===== config.mk =====
export PLATFORM = asap7
export DESIGN_NAME = bcd_addsub_serial_flat
export DESIGN_NICKNAME = d
export VERILOG_FILES = /design/src/rtl/bcd_pkg.sv /design/src/rtl/bcd_addsub_serial_if.sv /design/src/rtl/bcd_digit_adder.sv /design/src/rtl/bcd_addsub_serial.sv /design/src/flat_wrapper.sv
export SDC_FILE = /design/constraint.sdc
export NUM_CORES = 1
export LEC_CHECK = 0
export ABC_AREA = 1
export BUFFER_PORTS_ARGS = -buffer_cell BUFx2_ASAP7_75t_R
export CORE_MARGIN = 1.5
export CORE_UTILIZATION = 50
export CORNER = BC
export DETAILED_ROUTE_END_ITERATION = 12
export PLACE_DENSITY_LB_ADDON = 0.3
export SYNTH_ARGS = -nofsm -noshare
export SYNTH_HDL_FRONTEND = slang
export SYNTH_SLANG_ARGS = --single-unit

===== constraint.sdc =====
# times in ps, capacitances in fF
create_clock -name clk -period 470 [get_ports clk]
set_input_delay 47 -clock clk [delete_from_list [all_inputs] [get_ports clk]]
set_output_delay 47 -clock clk [all_outputs]
set_load 1 [all_outputs]

===== src/rtl/bcd_pkg.sv =====
// Shared definitions for the serial BCD adder/subtractor: digit width,
// controller state encoding and the decimal-nine constant.
package bcd_pkg;
    localparam int          BCD_W = 4;
    localparam logic [3:0]  NINE  = 4'd9;

    typedef enum logic [1:0] {
        IDLE = 2'd0,
        RUN  = 2'd1,
        DONE = 2'd2
    } state_t;

    function automatic logic digit_bad(input logic [BCD_W-1:0] d);
        return d > NINE;
    endfunction
endpackage


===== src/rtl/bcd_addsub_serial_if.sv =====
// Request/result bundle of the serial BCD adder/subtractor.
// Handshake: start is taken on a clk edge only when busy=0; done pulses for one
// cycle when f/cout/err carry the new result, which then holds until the next done.
interface bcd_addsub_serial_if #(parameter int DIGITS = 4);
    import bcd_pkg::*;

    logic                      start;
    logic                      sub;
    logic                      cin;
    logic [BCD_W*DIGITS-1:0]   a;
    logic [BCD_W*DIGITS-1:0]   b;
    logic                      busy;
    logic                      done;
    logic [BCD_W*DIGITS-1:0]   f;
    logic                      cout;
    logic                      err;

    modport master (output start, sub, cin, a, b,
                    input  busy, done, f, cout, err);
    modport slave  (input  start, sub, cin, a, b,
                    output busy, done, f, cout, err);
endinterface


===== src/rtl/bcd_digit_adder.sv =====
// One decimal digit of addition with the +6 correction; purely combinational.
module bcd_digit_adder
    import bcd_pkg::*;
(
    input  logic [BCD_W-1:0] a_i,
    input  logic [BCD_W-1:0] b_i,
    input  logic             c_i,
    output logic [BCD_W-1:0] digit_o,
    output logic             c_o
);
    logic [BCD_W:0] s;

    always_comb begin
        s = {1'b0, a_i} + {1'b0, b_i} + {{BCD_W{1'b0}}, c_i};
        if (s > {1'b0, NINE}) begin
            digit_o = BCD_W'(s + 5'd6);
            c_o     = 1'b1;
        end else begin
            digit_o = s[BCD_W-1:0];
            c_o     = 1'b0;
        end
    end
endmodule


===== src/rtl/bcd_addsub_serial.sv =====
// Digit-serial BCD add/subtract: one digit per clock, LSD first, result
// published on the DONE edge and held until the next completion.
module bcd_addsub_serial
    import bcd_pkg::*;
#(
    parameter int DIGITS = 4
) (
    input  logic                 clk,
    input  logic                 rst,
    bcd_addsub_serial_if.slave   bus_io,
    output state_t               state_o
);
    localparam int W     = BCD_W * DIGITS;
    localparam int IDX_W = (DIGITS > 1) ? $clog2(DIGITS) : 1;

    state_t             state_q;
    logic               busy_q, done_q;
    logic [W-1:0]       a_q, b_q, res_q, f_q;
    logic               sub_q, carry_q, cout_q, err_q, err_acc_q;
    logic [IDX_W-1:0]   idx_q;

    logic [BCD_W-1:0]   a_dig, b_dig, b_eff, sum_dig;
    logic               carry_nx, dig_bad, last_dig;
    logic [W-1:0]       res_d;

    // Subtraction is A + (nines complement of B) + 1, the +1 entering as initial carry.
    assign a_dig    = a_q[BCD_W-1:0];
    assign b_dig    = b_q[BCD_W-1:0];
    assign b_eff    = sub_q ? (NINE - b_dig) : b_dig;
    assign dig_bad  = digit_bad(a_dig) | digit_bad(b_dig);
    assign last_dig = (idx_q == IDX_W'(DIGITS - 1));
    assign res_d    = (res_q >> BCD_W) | (W'(sum_dig) << (W - BCD_W));

    bcd_digit_adder u_digit_adder (
        .a_i     (a_dig),
        .b_i     (b_eff),
        .c_i     (carry_q),
        .digit_o (sum_dig),
        .c_o     (carry_nx)
    );

    always_ff @(posedge clk or posedge rst) begin
        if (rst) begin
            state_q   <= IDLE;
            busy_q    <= 1'b0;
            done_q    <= 1'b0;
            a_q       <= '0;
            b_q       <= '0;
            res_q     <= '0;
            f_q       <= '0;
            sub_q     <= 1'b0;
            carry_q   <= 1'b0;
            cout_q    <= 1'b0;
            err_q     <= 1'b0;
            err_acc_q <= 1'b0;
            idx_q     <= '0;
        end else begin
            done_q <= 1'b0;
            if (state_q == RUN) begin
                a_q       <= a_q >> BCD_W;
                b_q       <= b_q >> BCD_W;
                res_q     <= res_d;
                carry_q   <= carry_nx;
                err_acc_q <= err_acc_q | dig_bad;
                idx_q     <= idx_q + 1'b1;
                if (last_dig) begin
                    state_q <= DONE;
                    busy_q  <= 1'b0;
                    done_q  <= 1'b1;
                    f_q     <= res_d;
                    cout_q  <= carry_nx;
                    err_q   <= err_acc_q | dig_bad;
                end
            end else if (bus_io.start) begin
                // Accepted from IDLE or DONE; DONE->RUN gives back-to-back operation.
                state_q   <= RUN;
                busy_q    <= 1'b1;
                a_q       <= bus_io.a;
                b_q       <= bus_io.b;
                sub_q     <= bus_io.sub;
                carry_q   <= bus_io.sub ? 1'b1 : bus_io.cin;
                res_q     <= '0;
                err_acc_q <= 1'b0;
                idx_q     <= '0;
            end else begin
                state_q <= IDLE;
            end
        end
    end

    assign bus_io.busy = busy_q;
    assign bus_io.done = done_q;
    assign bus_io.f    = f_q;
    assign bus_io.cout = cout_q;
    assign bus_io.err  = err_q;
    assign state_o     = state_q;
endmodule


===== src/flat_wrapper.sv =====
// flat-port wrapper written by rule: the top's interface ports become plain ports
module bcd_addsub_serial_flat import bcd_pkg::*;
#(
    parameter int DIGITS = 4
)
  (clk, rst, state_o, bus_io_start, bus_io_sub, bus_io_cin, bus_io_a, bus_io_b, bus_io_busy, bus_io_done, bus_io_f, bus_io_cout, bus_io_err);
  bcd_addsub_serial_if #(.DIGITS(DIGITS)) bus_io_i ();
  input  logic clk;
  input  logic rst;
  output state_t state_o;
  input wire logic [$bits(bus_io_i.start)-1:0] bus_io_start;
  input wire logic [$bits(bus_io_i.sub)-1:0] bus_io_sub;
  input wire logic [$bits(bus_io_i.cin)-1:0] bus_io_cin;
  input wire logic [$bits(bus_io_i.a)-1:0] bus_io_a;
  input wire logic [$bits(bus_io_i.b)-1:0] bus_io_b;
  output wire logic [$bits(bus_io_i.busy)-1:0] bus_io_busy;
  output wire logic [$bits(bus_io_i.done)-1:0] bus_io_done;
  output wire logic [$bits(bus_io_i.f)-1:0] bus_io_f;
  output wire logic [$bits(bus_io_i.cout)-1:0] bus_io_cout;
  output wire logic [$bits(bus_io_i.err)-1:0] bus_io_err;
  assign bus_io_i.start = bus_io_start;
  assign bus_io_i.sub = bus_io_sub;
  assign bus_io_i.cin = bus_io_cin;
  assign bus_io_i.a = bus_io_a;
  assign bus_io_i.b = bus_io_b;
  assign bus_io_busy = bus_io_i.busy;
  assign bus_io_done = bus_io_i.done;
  assign bus_io_f = bus_io_i.f;
  assign bus_io_cout = bus_io_i.cout;
  assign bus_io_err = bus_io_i.err;
  bcd_addsub_serial #(.DIGITS(DIGITS)) u_core (.clk(clk), .rst(rst), .bus_io(bus_io_i), .state_o(state_o));
endmodule

==> out/metrics.cfg <==
[finish]
areaGrowthSynthToFinish_pct=19.3
antenna_cells=0
drive_gt1_share_pct=22.0
final_nets=495
post-route-util_pct=61.2

[worst_setup_path]
required_ps=503
path_max_fanout=4
path_class=flip-flop to flip-flop
crit_path_start_kind=flip-flop
cp.arrival_ps=348
endpoint_kind=flip-flop

[logic_synthesis]
ys.flop_type=DFFASRHQNx1
yosys-top-cells-area=DFFASRHQNx1 (55%), AO32x1 (8.1%), AO21x1 (7.6%), INVx1 (6.8%), BUFx2 (2.5%)
synth_top_area_share_pct=54.7
synth-async-reset-ratio_pct=100
synthCells=333
synthesis.area_sq_um=49.2
synth_cell_types=29
synth.most_common_cell=INVx1
synth_top_area_cell=DFFASRHQNx1
ys_top_cells_by_count=INVx1 (76), DFFASRHQNx1 (71), AO21x1 (43)
ys_ff_latch=71
ys_seq_area_share_pct=54.7
synth_warnings=1
syn_area_per_cell_sq_um=0.148

[job]
maxCapViolations=0

[clocking]
clock_latency_ps=47
cts.clk_slew.worst_paths_ps=29
cts-buffers-inserted=9
root_buffer=BUFx2
tritoncts=built
postCtsResizedCells=0
hold_buffers=0
clock_path_buffers=2
htreeDepth=3
cts_setup_buffers=0
clock-sinks=71

[drt]
drt_pass1_iterations=3
routed_wl_um=908
wire_per_inst_um=1.71
avgViaCountPerCell=6.19
vias=3291
drc=0
drt-initial-drc-count=125
final_antenna_net_count=0

[timing]
post-route-period-util_pct=67.0
max-slew-margin-rel_pct=26.1
rsz0062_at_grt=false
finalSetupTns_ps=0
tightestPinTransition_ps=236
slew_violations=0
clock_skew_ps=4.69
fin_crit_ps=315
hold_viol_final=0
fmax_ghz=3.17
fin_hold_ws_ps=7.14
setup_viol=0

[global_routing]
grt_usage_pct=6.95
grt.m4_usage_pct=3.57
grtUsagem2_pct=15.6
grt_pass1_vias=3126
grt-busiest-layer=M2
overflow=0
grt_pass1_wl_um=1490
grt.m3_usage_pct=13.2
grt_max_degree=72

[floorplan]
die_y_um=12.9
core.rowCount=36
fp.dieW_um=12.9
coreArea_sq_um=96.1
initial_utilization_pct=51.3
die_area_sq_um=167
ioPinCount=59

[place]
portBuffers=58
dp_hpwl_um=656
gp_congestion=0.528

[run_status]
status=finished clean

[pwr]
ir_worst_vdd_v=0.00606
switching_share_pct=43.5
p_leak_nw=24.0
power-per-cell-area_nw_per_um2=20100
finalPower_mw=1.18
p_int_uw=666
seqPwrFrac_pct=33.4
clkPwrFrac_pct=11.2
combPwrFrac_pct=55.4
power.switching_uw=513

[worst_hold_path]
hp-class=input pin to flip-flop

[routing by layer]
layer | vias up | routed length [um]
M2 | 1790 | 344
M7 | - | 0
M6 | 0 | 0
M5 | 0 | 23
M1 | 1268 | -
M3 | 203 | 433
M4 | 30 | 106
[power by group through the flow]
stage	Sequential (mW)	Combinational, mW	Clock [mW]
2_1_floorplan	0.398	0.575	0
3_3_place_gp	0.399	0.645	0
3_5_place_dp	0.402	0.655	0
4_1_cts	0.394	0.657	0.134
5_1_grt	0.399	0.691	0.142
6_report	0.394	0.653	0.132
[logic make-up (layout without fill, tap and decap cells)]
family	Yosys count	count (layout)	synth area share, %
compound gates	109	109	23.6
buf+inv	102	159	10.6
flops	71	71	54.7
simple gates	42	42	8.23
fa+ha+maj	4	4	1.51
xor+xnor	4	4	1.36
other cells	1	71	0.0888
[through the flow]
step | cell area [sq um] | instances | setup WS [ps]
global route | 58.8 | 532 | 139
detailed placement | 57.4 | 516 | 160
floorplan | 52.3 | 403 | 177
global placement | 57.4 | 516 | 165
finish | 58.8 | 532 | 155
CTS | 58.8 | 532 | 154
[layout by cell type (no fill, tap or decap), types with 4 or more instances in the layout]
cell / instances
BUFx2: 67
DFFASRHQNx1: 71
INVx1: 75
INVx3: 4
TIEHIx1: 71
AO32x1: 34
AO21x1: 43
NOR2x1: 13
OAI21x1: 8
AO22x1: 8
OA21x2: 4
INVx2: 5
NAND2x1: 7
AND3x1: 13
AOI21x1: 7
[worst max-delay path: stages, from the launching register on]
cell         delay, ps
DFFASRHQNx1         63
XOR2x2              31
FAx1                21
INVx1               14
FAx1                69
INVx1               21
AOI21x1             25
OAI21x1             19
XOR2x1              24
AOI21x1             12
[registers in the layout (all words and copies together) (netlist names)]
| register | flops |
|---|---|
| u_core.bus_io.f | 16 |
| u_core.sub_q | 1 |
| u_core.bus_io.busy | 1 |
| u_core.bus_io.done | 1 |
| u_core.state_o | 2 |
| u_core.a_q | 16 |
| u_core.idx_q | 2 |
| u_core.bus_io.err | 1 |
| u_core.err_acc_q | 1 |
| u_core.b_q | 16 |
| u_core.carry_q | 1 |
| u_core.bus_io.cout | 1 |
| u_core.res_q | 12 |
[cell type report]
cell class / count / area [sq um]
Timing Repair Buffer: 60 / 4.40
Clock inverter: 6 / 0.525
Inverter: 83 / 3.81
Clock buffer: 10 / 0.831
Tap cell: 72 / 2.10
Fill cell: 547 / 37.3
Sequential cell: 71 / 26.9
Multi-Input combinational cell: 159 / 17.1
Tie cell: 71 / 3.11
[worst paths after layout]
kind	start	endpoint	slack [ps]	depth (start not counted)
setup / recovery	u_core.sub_q$_DFFE_PP0P_	u_core.bus_io.f[13]$_DFFE_PP0P_	155	9
hold / removal	bus_io_b[12]	u_core.b_q[12]$_DFFE_PP0P_	7	2
setup reg to reg	u_core.sub_q$_DFFE_PP0P_	u_core.bus_io.f[13]$_DFFE_PP0P_	155	9
hold reg to reg	u_core.err_acc_q$_DFFE_PP0P_	u_core.err_acc_q$_DFFE_PP0P_	41	1
max in group asynchronous	rst	u_core.bus_io.f[12]$_DFFE_PP0P_	373	2
min in group asynchronous	rst	u_core.b_q[13]$_DFFE_PP0P_	44	2
Note: power is estimated with default switching activity, not from simulation.
